**config.mk**
```make
export PLATFORM = ihp-sg13g2
export DESIGN_NAME = load_unit_flat
export DESIGN_NICKNAME = d
export VERILOG_FILES = /design/src/rtl/riscv_mem_pkg.sv /design/src/rtl/load_unit_if.sv /design/src/rtl/load_extend.sv /design/src/rtl/load_unit.sv /design/src/flat_wrapper.sv
export SDC_FILE = /design/constraint.sdc
export NUM_CORES = 1
export LEC_CHECK = 0
export BUFFER_PORTS_ARGS = -buffer_cell sg13g2_buf_2
export CAP_MARGIN = 30
export CELL_PAD_IN_SITES_DETAIL_PLACEMENT = 0
export CELL_PAD_IN_SITES_GLOBAL_PLACEMENT = 1
export CORE_MARGIN = 35
export CORE_UTILIZATION = 40
export DETAILED_ROUTE_END_ITERATION = 8
export HOLD_SLACK_MARGIN = 0.05
export PLACE_DENSITY = 0.8
export SETUP_SLACK_MARGIN = 0.05
export SKIP_CTS_REPAIR_TIMING = 1
export SYNTH_ARGS = -nofsm -noshare
export SYNTH_HDL_FRONTEND = slang
export SYNTH_SLANG_ARGS = --single-unit
```
**constraint.sdc**
```tcl
create_clock -name clk -period 1.4 [get_ports clk]
set_clock_uncertainty 0.2 [all_clocks]
set_input_delay 0.14 -clock clk [delete_from_list [all_inputs] [get_ports clk]]
set_output_delay 0.14 -clock clk [all_outputs]
set_load 0.01 [all_outputs]
```
**src/rtl/riscv_mem_pkg.sv**
```systemverilog
// Shared memory-stage definitions for the RISC-V core: load op codes, the load
// engine state type and the load decode helpers.
package riscv_mem_pkg;

  // Load op codes carried on read_write
  localparam logic [3:0] LB  = 4'b1000;
  localparam logic [3:0] LH  = 4'b1001;
  localparam logic [3:0] LW  = 4'b1010;
  localparam logic [3:0] LBU = 4'b1100;
  localparam logic [3:0] LHU = 4'b1101;

  typedef enum logic [1:0] {
    LoadIdle = 2'd0,
    LoadReq  = 2'd1,
    LoadResp = 2'd2
  } load_state_e;

  // Shared with the hazard/stall logic so both agree on what counts as a load
  function automatic logic is_load(input logic [3:0] op);
    return (op == LB) || (op == LH) || (op == LW) || (op == LBU) || (op == LHU);
  endfunction

  function automatic logic is_misaligned(input logic [3:0] op, input logic [1:0] off);
    logic mis;
    mis = 1'b0;
    if ((op == LH) || (op == LHU)) mis = off[0];
    else if (op == LW)             mis = (off != 2'b00);
    return mis;
  endfunction

endpackage

```
**src/rtl/load_unit_if.sv**
```systemverilog
// Bus bundle of the load unit: the EXE-side issue signals, the data-memory
// req/ack handshake and the writeback/status outputs.
//   master : view of the load unit itself
//   slave  : view of its environment (EXE stage, data memory, writeback)
interface load_unit_if;
  logic        valid_in;
  logic [3:0]  read_write;
  logic [31:0] addr;
  logic [4:0]  rd_in;
  logic        mem_req;
  logic [31:0] mem_addr;
  logic        mem_ack;
  logic [31:0] mem_rdata;
  logic        mem_stall;
  logic        load_valid;
  logic [31:0] load_data;
  logic [4:0]  load_rd;
  logic        misalign;
  logic        load_err;

  modport master (
    input  valid_in, read_write, addr, rd_in, mem_ack, mem_rdata,
    output mem_req, mem_addr, mem_stall, load_valid, load_data, load_rd, misalign, load_err
  );

  modport slave (
    output valid_in, read_write, addr, rd_in, mem_ack, mem_rdata,
    input  mem_req, mem_addr, mem_stall, load_valid, load_data, load_rd, misalign, load_err
  );
endinterface

```
**src/rtl/load_extend.sv**
```systemverilog
// Combinational load data extraction: selects the addressed byte/half from a
// little-endian memory word and sign- or zero-extends it.
//   op       : load op code
//   byte_off : byte address bits [1:0]
//   word     : memory read word
//   data     : extended 32-bit result
module load_extend
  import riscv_mem_pkg::*;
(
  input  logic [3:0]  op,
  input  logic [1:0]  byte_off,
  input  logic [31:0] word,
  output logic [31:0] data
);

  logic [7:0]  sel_byte;
  logic [15:0] sel_half;

  always_comb begin
    sel_byte = word[7:0];
    case (byte_off)
      2'd0:    sel_byte = word[7:0];
      2'd1:    sel_byte = word[15:8];
      2'd2:    sel_byte = word[23:16];
      default: sel_byte = word[31:24];
    endcase
    sel_half = byte_off[1] ? word[31:16] : word[15:0];

    data = word;
    case (op)
      LB:      data = {{24{sel_byte[7]}}, sel_byte};
      LH:      data = {{16{sel_half[15]}}, sel_half};
      LBU:     data = {24'd0, sel_byte};
      LHU:     data = {16'd0, sel_half};
      default: data = word;
    endcase
  end

endmodule

```
**src/rtl/load_unit.sv**
```systemverilog
// Memory-stage load engine. Accepts a load from EXE, performs a req/ack read
// of data memory, extends the addressed byte/half/word and returns it with its
// destination register. Holds the pipeline (mem_stall) while the load is in
// flight; misaligned loads are dropped with a one-cycle misalign pulse.
//   clk, rst_n : clock and synchronous active-low reset
//   bus        : load_unit_if master (issue, memory handshake, writeback)
// Optional build macro LOAD_TIMEOUT_EN: abort a request after TIMEOUT_CYCLES
// cycles without mem_ack and pulse load_err; otherwise load_err is tied low.
module load_unit
  import riscv_mem_pkg::*;
#(
  parameter int unsigned TIMEOUT_CYCLES = 255
) (
  input  logic        clk,
  input  logic        rst_n,
  load_unit_if.master bus
);

  load_state_e state_q, state_d;
  logic [31:0] addr_q;
  logic [3:0]  op_q;
  logic [4:0]  rd_q;
  logic [31:0] data_q;
  logic [4:0]  load_rd_q;
  logic        misalign_q;

  logic        accept;
  logic        mis;
  logic        accept_ok;
  logic        resp_fire;
  logic        timeout;
  logic [31:0] ext_data;

  assign accept    = (state_q == LoadIdle) && bus.valid_in && is_load(bus.read_write);
  assign mis       = is_misaligned(bus.read_write, bus.addr[1:0]);
  assign accept_ok = accept && !mis;
  assign resp_fire = (state_q == LoadReq) && bus.mem_ack;

  load_extend u_extend (
    .op       (op_q),
    .byte_off (addr_q[1:0]),
    .word     (bus.mem_rdata),
    .data     (ext_data)
  );

  always_comb begin
    state_d = state_q;
    case (state_q)
      LoadIdle: if (accept_ok) state_d = LoadReq;
      // ack beats a simultaneous timeout
      LoadReq: begin
        if (bus.mem_ack)  state_d = LoadResp;
        else if (timeout) state_d = LoadIdle;
      end
      LoadResp: state_d = LoadIdle;
      default:  state_d = LoadIdle;
    endcase
  end

  always_ff @(posedge clk) begin
    if (!rst_n) begin
      state_q    <= LoadIdle;
      addr_q     <= '0;
      op_q       <= '0;
      rd_q       <= '0;
      data_q     <= '0;
      load_rd_q  <= '0;
      misalign_q <= 1'b0;
    end else begin
      state_q    <= state_d;
      misalign_q <= accept && mis;
      if (accept) begin
        addr_q <= bus.addr;
        op_q   <= bus.read_write;
        rd_q   <= bus.rd_in;
      end
      // Result registers only move on completion so they hold between loads
      if (resp_fire) begin
        data_q    <= ext_data;
        load_rd_q <= rd_q;
      end
    end
  end

`ifdef LOAD_TIMEOUT_EN
  localparam int unsigned CntW = $clog2(TIMEOUT_CYCLES + 1);

  logic [CntW-1:0] cnt_q;
  logic            err_q;

  // cnt_q counts completed REQ cycles; the TIMEOUT_CYCLES-th one expires
  assign timeout = (state_q == LoadReq) && (cnt_q == CntW'(TIMEOUT_CYCLES - 1));

  always_ff @(posedge clk) begin
    if (!rst_n) begin
      cnt_q <= '0;
      err_q <= 1'b0;
    end else begin
      err_q <= timeout && !bus.mem_ack;
      if ((state_q == LoadReq) && !bus.mem_ack && !timeout) cnt_q <= cnt_q + 1'b1;
      else                                                 cnt_q <= '0;
    end
  end

  assign bus.load_err = err_q;
`else
  logic unused_timeout_cfg;
  assign unused_timeout_cfg = ^TIMEOUT_CYCLES;
  assign timeout            = 1'b0;
  assign bus.load_err       = 1'b0;
`endif

  assign bus.mem_req    = (state_q == LoadReq);
  assign bus.mem_addr   = {addr_q[31:2], 2'b00};
  assign bus.mem_stall  = accept_ok || (state_q == LoadReq);
  assign bus.load_valid = (state_q == LoadResp);
  assign bus.load_data  = data_q;
  assign bus.load_rd    = load_rd_q;
  assign bus.misalign   = misalign_q;

endmodule

```
**src/flat_wrapper.sv**
```systemverilog
// flat-port wrapper written by rule: the top's interface ports become plain ports
module load_unit_flat import riscv_mem_pkg::*;
#(
  parameter int unsigned TIMEOUT_CYCLES = 255
)
  (clk, rst_n, bus_valid_in, bus_read_write, bus_addr, bus_rd_in, bus_mem_ack, bus_mem_rdata, bus_mem_req, bus_mem_addr, bus_mem_stall, bus_load_valid, bus_load_data, bus_load_rd, bus_misalign, bus_load_err);
  load_unit_if bus_i ();
  input  logic clk;
  input  logic rst_n;
  input wire logic [$bits(bus_i.valid_in)-1:0] bus_valid_in;
  input wire logic [$bits(bus_i.read_write)-1:0] bus_read_write;
  input wire logic [$bits(bus_i.addr)-1:0] bus_addr;
  input wire logic [$bits(bus_i.rd_in)-1:0] bus_rd_in;
  input wire logic [$bits(bus_i.mem_ack)-1:0] bus_mem_ack;
  input wire logic [$bits(bus_i.mem_rdata)-1:0] bus_mem_rdata;
  output wire logic [$bits(bus_i.mem_req)-1:0] bus_mem_req;
  output wire logic [$bits(bus_i.mem_addr)-1:0] bus_mem_addr;
  output wire logic [$bits(bus_i.mem_stall)-1:0] bus_mem_stall;
  output wire logic [$bits(bus_i.load_valid)-1:0] bus_load_valid;
  output wire logic [$bits(bus_i.load_data)-1:0] bus_load_data;
  output wire logic [$bits(bus_i.load_rd)-1:0] bus_load_rd;
  output wire logic [$bits(bus_i.misalign)-1:0] bus_misalign;
  output wire logic [$bits(bus_i.load_err)-1:0] bus_load_err;
  assign bus_i.valid_in = bus_valid_in;
  assign bus_i.read_write = bus_read_write;
  assign bus_i.addr = bus_addr;
  assign bus_i.rd_in = bus_rd_in;
  assign bus_i.mem_ack = bus_mem_ack;
  assign bus_i.mem_rdata = bus_mem_rdata;
  assign bus_mem_req = bus_i.mem_req;
  assign bus_mem_addr = bus_i.mem_addr;
  assign bus_mem_stall = bus_i.mem_stall;
  assign bus_load_valid = bus_i.load_valid;
  assign bus_load_data = bus_i.load_data;
  assign bus_load_rd = bus_i.load_rd;
  assign bus_misalign = bus_i.misalign;
  assign bus_load_err = bus_i.load_err;
  load_unit #(.TIMEOUT_CYCLES(TIMEOUT_CYCLES)) u_core (.clk(clk), .rst_n(rst_n), .bus(bus_i));
endmodule
```
==> impl_metrics.json, run 1 <==
{
  "portBuffers": 147,
  "drv_fanout": 1,
  "reg2reg_depth": 7,
  "hold_viol": 3,
  "yosysUniqueCellTypes": 29,
  "dp.cells": 648,
  "drc_errors": 0,
  "cap_violations": 0,
  "clkLatencyLatePin_ns": 0.33,
  "pin_count": 151,
  "min_path_type": "input port to flip-flop",
  "cp_slowest_cell": "dfrbpq_2",
  "crit_arrival_ns": 1.08,
  "fin_crit_ns": 1.42,
  "initial_core_util_pct": 41.8,
  "end_kind": "output pin",
  "gp_congestion": 0.542,
  "grt_pass1_vias": 3715,
  "cts_tree": "built",
  "place_hpwl_um": 17100,
  "final_net_count": 821,
  "rows": 35,
  "cts_buffer_depth": 2,
  "max_freq_mhz": 706,
  "setup_viol": 1,
  "die_height_um": 208,
  "areaGrowthSynthToFinish_pct": 46.4,
  "vias": 3876,
  "hold_path_depth": 3,
  "num-fill-cells": 953,
  "fin_cells": 757,
  "grt-ovfl-total": 0,
  "ant_nets": 0,
  "path_class": "flip-flop to output pin",
  "grt_usage_pct": 6.14,
  "dieArea_um2": 43200,
  "fp.dieW_um": 208,
  "root_buffer": "buf_4",
  "cts-buffers-inserted": 17,
  "cts_max_level": 4,
  "antenna_found_initial": 0,
  "wl_per_cell_um": 28.3,
  "rsz0062_at_grt": "true",
  "hold_slack_ns": -0.114,
  "setup_slack_ns": -0.0169,
  "dp_slack_ns": 0.0507,
  "powerDensity_nw_per_um2": 485,
  "synth_area_um2": 7600,
  "n_antenna_cell": 0,
  "wl_um": 21400,
  "start_kind": "flip-flop",
  "drv_slew": 0,
  "dr.first_iter.drc_count": 175,
  "worst_pin_slew_ns": 0.262,
  "violations": "negative hold slack, max-fanout violations, negative setup slack",
  "yosys_warnings": 1,
  "crit_chain": "inv_1 -> nand4_1 -> buf_4 -> nand3b_1 -> nand2b_1 -> buf_2",
  "firstDrtPassIters": 4,
  "grt_pass1_wl_um": 28300,
  "yosysSeqAreaShare_pct": 52.2,
  "syn_avg_cell_area_um2": 17.6,
  "irDropWorstVdd_uv": 6970,
  "path_max_fanout": 3,
  "run_status": "complete, but fails checks",
  "cpPeakStageDelay_ns": 0.19,
  "cts_sinks": 81,
  "final.period_utilization_pct": 101,
  "synth_seq_cells": 81,
  "taps": 0,
  "leakagePower_nw": 522,
  "grt_max_degree": 17,
  "vias_per_cell": 5.12,
  "slew_headroom_pct": 89.5,
  "drive_above_1_share_pct": 24.7,
  "worstPathRequired_ns": 1.06,
  "core_um2": 18200,
  "path_clk_slew_ns": 0.04,
  "postSynthCellCount": 431
}
cells in the mapped netlist:
master    instances  area [um2]
nand3b_1          2        25.4
nand4_1           1        10.9
nor3_1            1        9.07
buf_4             2        29.0
nand3_1           5        45.4
a221oi_1         12         174
nand2_1          40         290
nor2b_1           3        27.2
or2_1             4        36.3
a21oi_2           1        14.5
buf_8             4        94.3
a21oi_1          44         399
tiehi             1        7.26
or3_1             1        12.7
inv_1             3        16.3
buf_2             8        72.6
nand2_2           1        10.9
dfrbpq_1         81        3970
nor2_1            4        29.0
a22oi_1           1        10.8
mux2_1           49         889
and3_1            1        12.7
and2_1           45         408
nand2b_1         13         118
o21ai_1          44         399
tielo             1        7.26
buf_1            50         363
a21o_1            6        76.2
nor2b_2           3        38.1
cell type report:
type                            count  area [um2]  area share [%]
Sequential cell                    81        3970            35.7
Multi-Input combinational cell    281        3040            27.4
Timing Repair Buffer              276        3000            27.0
Tie cell                           84         610            5.48
Clock buffer                       17         392            3.53
Clock inverter                     15        81.6           0.734
Inverter                            3        16.3           0.147
sequential cells by signal, indices dropped and copies added (netlist names):
name and cells:
u_core.addr_q 32, u_core.bus.load_data 32, u_core.bus.load_rd 5, u_core.rd_q 5
u_core.op_q 4, u_core.state_q 2, u_core.bus.misalign 1
placed cells by master, fill, tap and decap left out, drive strengths merged:
cell | netlist | final
and2 | 45 | 45
nand3 | 5 | 5
nand2 | 41 | 41
tielo | 1 | 3
inv | 3 | 18
buf | 64 | 221
o21ai | 44 | 44
a22oi | 1 | 1
nor2b | 6 | 6
nand3b | 2 | 2
a21o | 6 | 6
nor3 | 1 | 1
a21oi | 45 | 45
dfrbpq | 81 | 81
nand2b | 13 | 13
or2 | 4 | 4
tiehi | 1 | 81
a221oi | 12 | 12
dlygate4sd3 | 0 | 72
nand4 | 1 | 1
nor2 | 4 | 4
or3 | 1 | 1
mux2 | 49 | 49
and3 | 1 | 1
report_power, final:
| part | internal, mW | switching (mW) | total (mW) |
|---|---|---|---|
| Sequential | 3.23 | 0.0293 | 3.26 |
| Clock | 0.894 | 0.657 | 1.55 |
| Combinational | 0.334 | 0.253 | 0.587 |
| Total | 4.46 | 0.939 | 5.40 |
worst paths after layout:
| kind | end | start | slack (ns) |
|---|---|---|---|
| worst max-delay path | bus_mem_stall | u_core.state_q[0] | -0.02 |
| worst min-delay path | u_core.addr_q[1] | bus_addr[1] | -0.11 |
| worst max register to register | u_core.addr_q[31] | u_core.state_q[0] | 0.07 |
| worst min register to register | u_core.bus.load_rd[0] | u_core.bus.load_rd[0] | 0.10 |
through the flow:
step | hold WS [ns] | total power [mW] | util [%] | setup TNS [ns] | instance area [um2]
after global routing | -0.130 | 5.59 | 61.2 | -0.0836 | 11100
after CTS | -0.226 | 5.31 | 54.3 | -0.140 | 9870
final | -0.114 | 5.40 | 61.2 | -0.0169 | 11100
after detailed placement | 0.0909 | 3.74 | 51.7 | 0 | 9390
after floorplan | 0.0419 | 3.55 | - | 0 | 8190
after global placement | 0.0848 | 3.73 | 51.7 | 0 | 9390
critical path: cells and delay by family, from the launching register on:
kind	cells	cell delay, ns
buffers and inverters	3	0.25
and+or+nand+nor	3	0.30
DFF	1	0.19
metal layers:
layer   track usage, %  wire length (um)  vias to the layer above
Metal3            9.37              8760                       62
Metal1               -                 -                     2073
Metal5               0                 0                        -
Metal2            15.9             12100                     1741
Metal4               0               492                        0
kinds of logic after synthesis:
group | count (synthesis) | synth area share (%)
flip-flops | 81 | 52.2
buffers and inverters | 67 | 7.57
multiplexers | 49 | 11.7
AND/OR/NAND/NOR | 124 | 14.1
AO/OA/AOI/OAI | 108 | 14.1
other | 2 | 0.191
Power figures use the tool's default switching activity.
==> run 2, diff against run 1 <==
CORE_MARGIN = 20   (was 35)
TNS_END_PERCENT = 50   (was not set)
==> run 2 against run 1 <==
Compared with the run above: the run still ends with negative hold slack, max-fanout violations, negative setup slack unresolved; critical path depth is the same; die area shrank 27%; cell area shrank 0.44%; worst setup slack lost 0.019 ns; maximum frequency shrank 1.4%; non-clock buffer count shrank 3; total power shrank 0.37%; sequential power is essentially flat; critical path type unchanged.
==> impl_metrics.json, run 2 (synthesis results as in run 1) <==
{
  "final.period_utilization_pct": 103,
  "cts_max_level": 4,
  "hold_viol": 4,
  "portBuffers": 147,
  "drive_above_1_share_pct": 25.3,
  "end_kind": "output pin",
  "max_freq_mhz": 696,
  "path_class": "flip-flop to output pin",
  "crit_end": "bus_mem_stall",
  "wl_per_cell_um": 25.5,
  "drc_errors": 0,
  "slew_headroom_pct": 90.0,
  "grt_usage_pct": 7.59,
  "fp.dieW_um": 178,
  "firstDrtPassIters": 4,
  "taps": 0,
  "grt_pass1_wl_um": 26400,
  "core_um2": 18200,
  "dr.first_iter.drc_count": 191,
  "wl_metal3_um": 7770,
  "gp_congestion": 0.510,
  "crit_arrival_ns": 1.10,
  "cap_violations": 0,
  "fin_crit_ns": 1.44,
  "timing.rr.end": "u_core.addr_q[10]",
  "setup_slack_ns": -0.0364,
  "critPathLaunch": "u_core.state_q[1]",
  "drv_slew": 0,
  "vias": 3900,
  "hold_slack_ns": -0.119,
  "root_buffer": "buf_4",
  "run_status": "complete, but fails checks",
  "antenna_found_initial": 0,
  "dp.cells": 645,
  "place_hpwl_um": 14600,
  "worstPathRequired_ns": 1.06,
  "reg2reg_depth": 7,
  "irDropWorstVdd_uv": 4590,
  "violations": "negative hold slack, max-fanout violations, negative setup slack",
  "areaGrowthSynthToFinish_pct": 45.7,
  "grt_max_degree": 17,
  "path_clk_slew_ns": 0.03,
  "dieArea_um2": 31600,
  "min_path_type": "input port to flip-flop",
  "clkLatencyLatePin_ns": 0.33,
  "cts-buffers-inserted": 17,
  "vias_per_cell": 5.17,
  "ant_nets": 0,
  "cts_sinks": 81,
  "grt_pass1_vias": 3827,
  "wl_um": 19200,
  "rows": 35,
  "r2r_start": "u_core.state_q[1]",
  "drv_fanout": 1,
  "setup_viol": 1,
  "initial_core_util_pct": 41.8,
  "layout_common_cells": "buf_2, tiehi, dfrbpq_1, dlygate4sd3_1, mux2_1",
  "grt-ovfl-total": 0,
  "rsz0062_at_grt": "true",
  "start_kind": "flip-flop",
  "cts_buffer_depth": 2,
  "cts_tree": "built",
  "pin_count": 151,
  "fin_cells": 754,
  "ff2ff_setup_slack_ns": 0.08,
  "wl_metal2_um": 10900,
  "final_common_cell": "buf_2",
  "wl_metal4_um": 563,
  "num-fill-cells": 967,
  "n_antenna_cell": 0,
  "worst_pin_slew_ns": 0.252,
  "leakagePower_nw": 522,
  "path_max_fanout": 4,
  "die_height_um": 178,
  "final_net_count": 818,
  "total_power_mw": 5.38,
  "powerDensity_nw_per_um2": 486
}
-- run 2: changes by cell type in the layout (fill, tap and decap cells not counted), sizes merged --
cell and delta:
dlygate4sd3 -1, buf -2
-- run 2: stage by stage --
| stage | worst slack (ns) | setup TNS (ns) | hold slack [ns] | area, um2 | util [%] |
|---|---|---|---|---|---|
| global placement | 0.0852 | 0 | 0.0862 | 9360 | 51.5 |
| floorplan | 0.272 | 0 | 0.0419 | 8190 | - |
| detailed placement | 0.0397 | 0 | 0.0878 | 9360 | 51.5 |
| finish | -0.0364 | -0.0364 | -0.119 | 11100 | 60.9 |
| CTS | -0.168 | -0.168 | -0.225 | 9830 | 54.1 |
| global route | -0.156 | -0.159 | -0.141 | 11100 | 60.9 |
-- run 2: area by class of cell --
cell class / count / area, um2 / share of cell area, %
clock buffers: 17 / 392 / 3.54
clock inverters: 15 / 81.6 / 0.738
inverters: 3 / 16.3 / 0.148
multi-input cells: 281 / 3050 / 27.5
flip-flops and latches: 81 / 3970 / 35.9
tie cells: 84 / 610 / 5.51
repair buffers: 273 / 2950 / 26.7
-- run 2: worst min path at each step --
stage,slack [ns],cells after the start,end,start
6_report,-0.12,3,u_core.addr_q[1],bus_addr[1]
5_1_grt,-0.14,3,u_core.addr_q[1],bus_addr[1]
4_1_cts,-0.22,3,u_core.bus.load_data[18],bus_mem_rdata[18]
3_5_place_dp,0.09,2,u_core.bus.load_rd[4],u_core.rd_q[4]
3_3_place_gp,0.09,2,u_core.bus.load_rd[0],u_core.rd_q[0]
2_1_floorplan,0.04,2,u_core.bus.load_data[31],bus_mem_rdata[31]
-- run 2: per-layer routing --
metal	share of wire (%)	GRT usage, %
Metal2	57	20.0
Metal3	40	11.2
Metal4	2.9	0.274
Metal5	0.068	0
-- run 2: critical path, stage by stage (launching register included) --
cell and delay [ns]:
dfrbpq_2 0.19, nor2b_1 0.06, nand4_1 0.13, buf_4 0.12, nand3b_1 0.12, nand2b_1 0.06, buf_2 0.09
-- run 2: power breakdown --
part,internal [mW],switching (mW)
sequential,3.23,0.0296
clock,0.893,0.647
combinational,0.330,0.247
total,4.45,0.924
==> run 3, diff against run 2 <==
ABC_AREA = 1   (was not set)
PLACE_DENSITY = 0.82   (was 0.8)
==> run 3 against run 2 <==
Compared with the run above: the run still ends with negative hold slack, max-fanout violations, negative setup slack unresolved; sequential power up 2%; combinational power up 12%; critical path depth up 2; worst setup slack worse by 0.0045 ns; sequential share of layout area down 2.5 points; total power up 20%; clock power up 64%; final cell count up 17%; register-to-register slack worse by 0.06 ns; cell area up 7.4%; flip-flop and latch count unchanged; first-iteration DRC count down 17%; critical endpoint unchanged.
==> impl_metrics.json, run 3 <==
{
  "synth_top_area_share_pct": 50.2,
  "areaGrowthSynthToFinish_pct": 50.5,
  "hold_slack_ns": -0.162,
  "vias": 4356,
  "cts_tree": "built",
  "setup_slack_ns": -0.0409,
  "die_height_um": 181,
  "synthTopCellsByCount": "a21oi_1, inv_1, dfrbpq_1, o21ai_1, buf_1",
  "pin_count": 151,
  "critPathLaunch": "bus_read_write[0]",
  "initial_core_util_pct": 41.4,
  "synth_seq_cells": 81,
  "powerDensity_nw_per_um2": 545,
  "reg2reg_depth": 8,
  "hold_viol": 4,
  "postSynthCellCount": 552,
  "grt_pass1_vias": 4292,
  "min_path_type": "input port to flip-flop",
  "drv_fanout": 1,
  "fin_cells": 883,
  "wl_um": 20100,
  "max_freq_mhz": 694,
  "final.period_utilization_pct": 103,
  "layout_common_cells": "buf_2, a21oi_1, inv_1, tiehi",
  "fin_crit_ns": 1.44,
  "core_um2": 19100,
  "final_common_cell": "buf_2",
  "cap_violations": 0,
  "crit_chain": "buf_2 -> inv_1 -> dlygate4sd3_1 -> o21ai_1 -> nand3b_1 -> nand2_2 -> nand2b_1 -> buf_2",
  "synth_flop_cell": "dfrbpq_1",
  "grt_pass1_wl_um": 28100,
  "n_antenna_cell": 0,
  "run_status": "complete, but fails checks",
  "grt_max_degree": 17,
  "wl_per_cell_um": 22.8,
  "num-fill-cells": 1020,
  "grt_usage_pct": 7.62,
  "place_hpwl_um": 15200,
  "yosysUniqueCellTypes": 26,
  "violations": "negative hold slack, max-fanout violations, negative setup slack",
  "ant_nets": 0,
  "cts_sinks": 81,
  "yosysSeqAreaShare_pct": 50.2,
  "synth_area_um2": 7900,
  "cts_buffer_depth": 2,
  "dp.cells": 773,
  "yosysTopAreaCell": "dfrbpq_1",
  "dp_slack_ns": 0.0614,
  "dr.first_iter.drc_count": 158,
  "firstDrtPassIters": 4,
  "fp.dieW_um": 181,
  "path_clk_slew_ns": 0.03,
  "final_net_count": 947,
  "crit_end": "bus_mem_stall",
  "vias_per_cell": 4.93,
  "syn_avg_cell_area_um2": 14.3,
  "tns_ns": -0.0409,
  "r2r_start": "u_core.state_q[1]",
  "ff2ff_setup_slack_ns": 0.02,
  "grt-ovfl-total": 0,
  "placed_area_um2": 9750,
  "crit_top_cell": "buf_2",
  "fin_area_um2": 11900,
  "crit_arrival_ns": 1.10,
  "clkLatencyLatePin_ns": 0.30,
  "yosys_warnings": 1,
  "portBuffers": 147,
  "taps": 0,
  "leakagePower_nw": 535,
  "antenna_found_initial": 0,
  "path_max_fanout": 3,
  "setup_viol": 1,
  "synthTopCellsByArea": "dfrbpq_1, a21oi_1, o21ai_1",
  "cts_max_level": 4,
  "path_class": "input port to output pin",
  "cp_slowest_cell": "dlygate4sd3_1",
  "irDropWorstVdd_uv": 7800,
  "drive_above_1_share_pct": 25.6,
  "drc_errors": 0,
  "drv_slew": 0,
  "worstPathRequired_ns": 1.06,
  "rows": 36,
  "end_kind": "output pin",
  "total_power_mw": 6.47,
  "gp_congestion": 0.581,
  "final_util_pct": 62.3,
  "worst_pin_slew_ns": 0.246,
  "cpPeakStageDelay_ns": 0.40,
  "dieArea_um2": 32600,
  "root_buffer": "buf_8",
  "slew_headroom_pct": 90.2,
  "cts-buffers-inserted": 17,
  "timing.rr.end": "u_core.addr_q[7]",
  "start_kind": "input port",
  "yosysMostFrequentCell": "a21oi_1",
  "rsz0062_at_grt": "true"
}
==> run 3: changes by cell type after synthesis, sizes merged, moves of 12 or more <==
cell	delta
a21oi	+53
a221oi	-12
and2	-43
inv	+83
mux2	-49
nor2b	+39
o21ai	+34
==> run 3: critical path, delay by kind of cell <==
kind | cells | cell delay, ns
AO/OA/AOI/OAI | 1 | 0.06
buffers and inverters | 4 | 0.60
AND/OR/NAND/NOR | 3 | 0.31
==> run 3: area by class of cell <==
type	instances	area [um2]	share of cell area [%]
Multi-Input combinational cell	316	2890	24.3
Timing Repair Buffer	284	3100	26.1
Inverter	86	479	4.03
Sequential cell	81	3970	33.4
Tie cell	84	610	5.13
Clock buffer	17	749	6.30
Clock inverter	15	81.6	0.687
==> run 3: power breakdown <==
part / internal (mW) / switching, mW
clock network: 1.74 / 0.777
logic: 0.334 / 0.311
registers: 3.27 / 0.0411
total: 5.35 / 1.13
==> run 3: routing by layer <==
layer | wire [um] | track usage, % | up-vias
Metal4 | 405 | 0.206 | 0
Metal5 | 0 | 0 | -
Metal2 | 11400 | 18.8 | 1930
Metal1 | - | - | 2363
Metal3 | 8350 | 12.2 | 63
==> run 3: worst min-delay path by stage <==
stage	startpoint	end	slack (ns)	cells past startpoint
floorplan	bus_rd_in[0]	u_core.rd_q[0]	0.04	2
global placement	u_core.bus.load_rd[1]	u_core.bus.load_rd[1]	0.08	2
detailed placement	u_core.bus.load_rd[2]	u_core.bus.load_rd[2]	0.08	2
CTS	bus_addr[11]	u_core.addr_q[11]	-0.22	3
global route	bus_read_write[1]	u_core.op_q[1]	-0.19	3
finish	bus_read_write[1]	u_core.op_q[1]	-0.16	3
==> run 3: kinds of logic after synthesis <==
family / synth area share (%)
and+or+nand+nor: 15.3
AOI/OAI and AO/OA: 20.9
other: 0.184
buffers and inverters: 13.2
xor gates and xnor gates: 0.184
DFF: 50.2
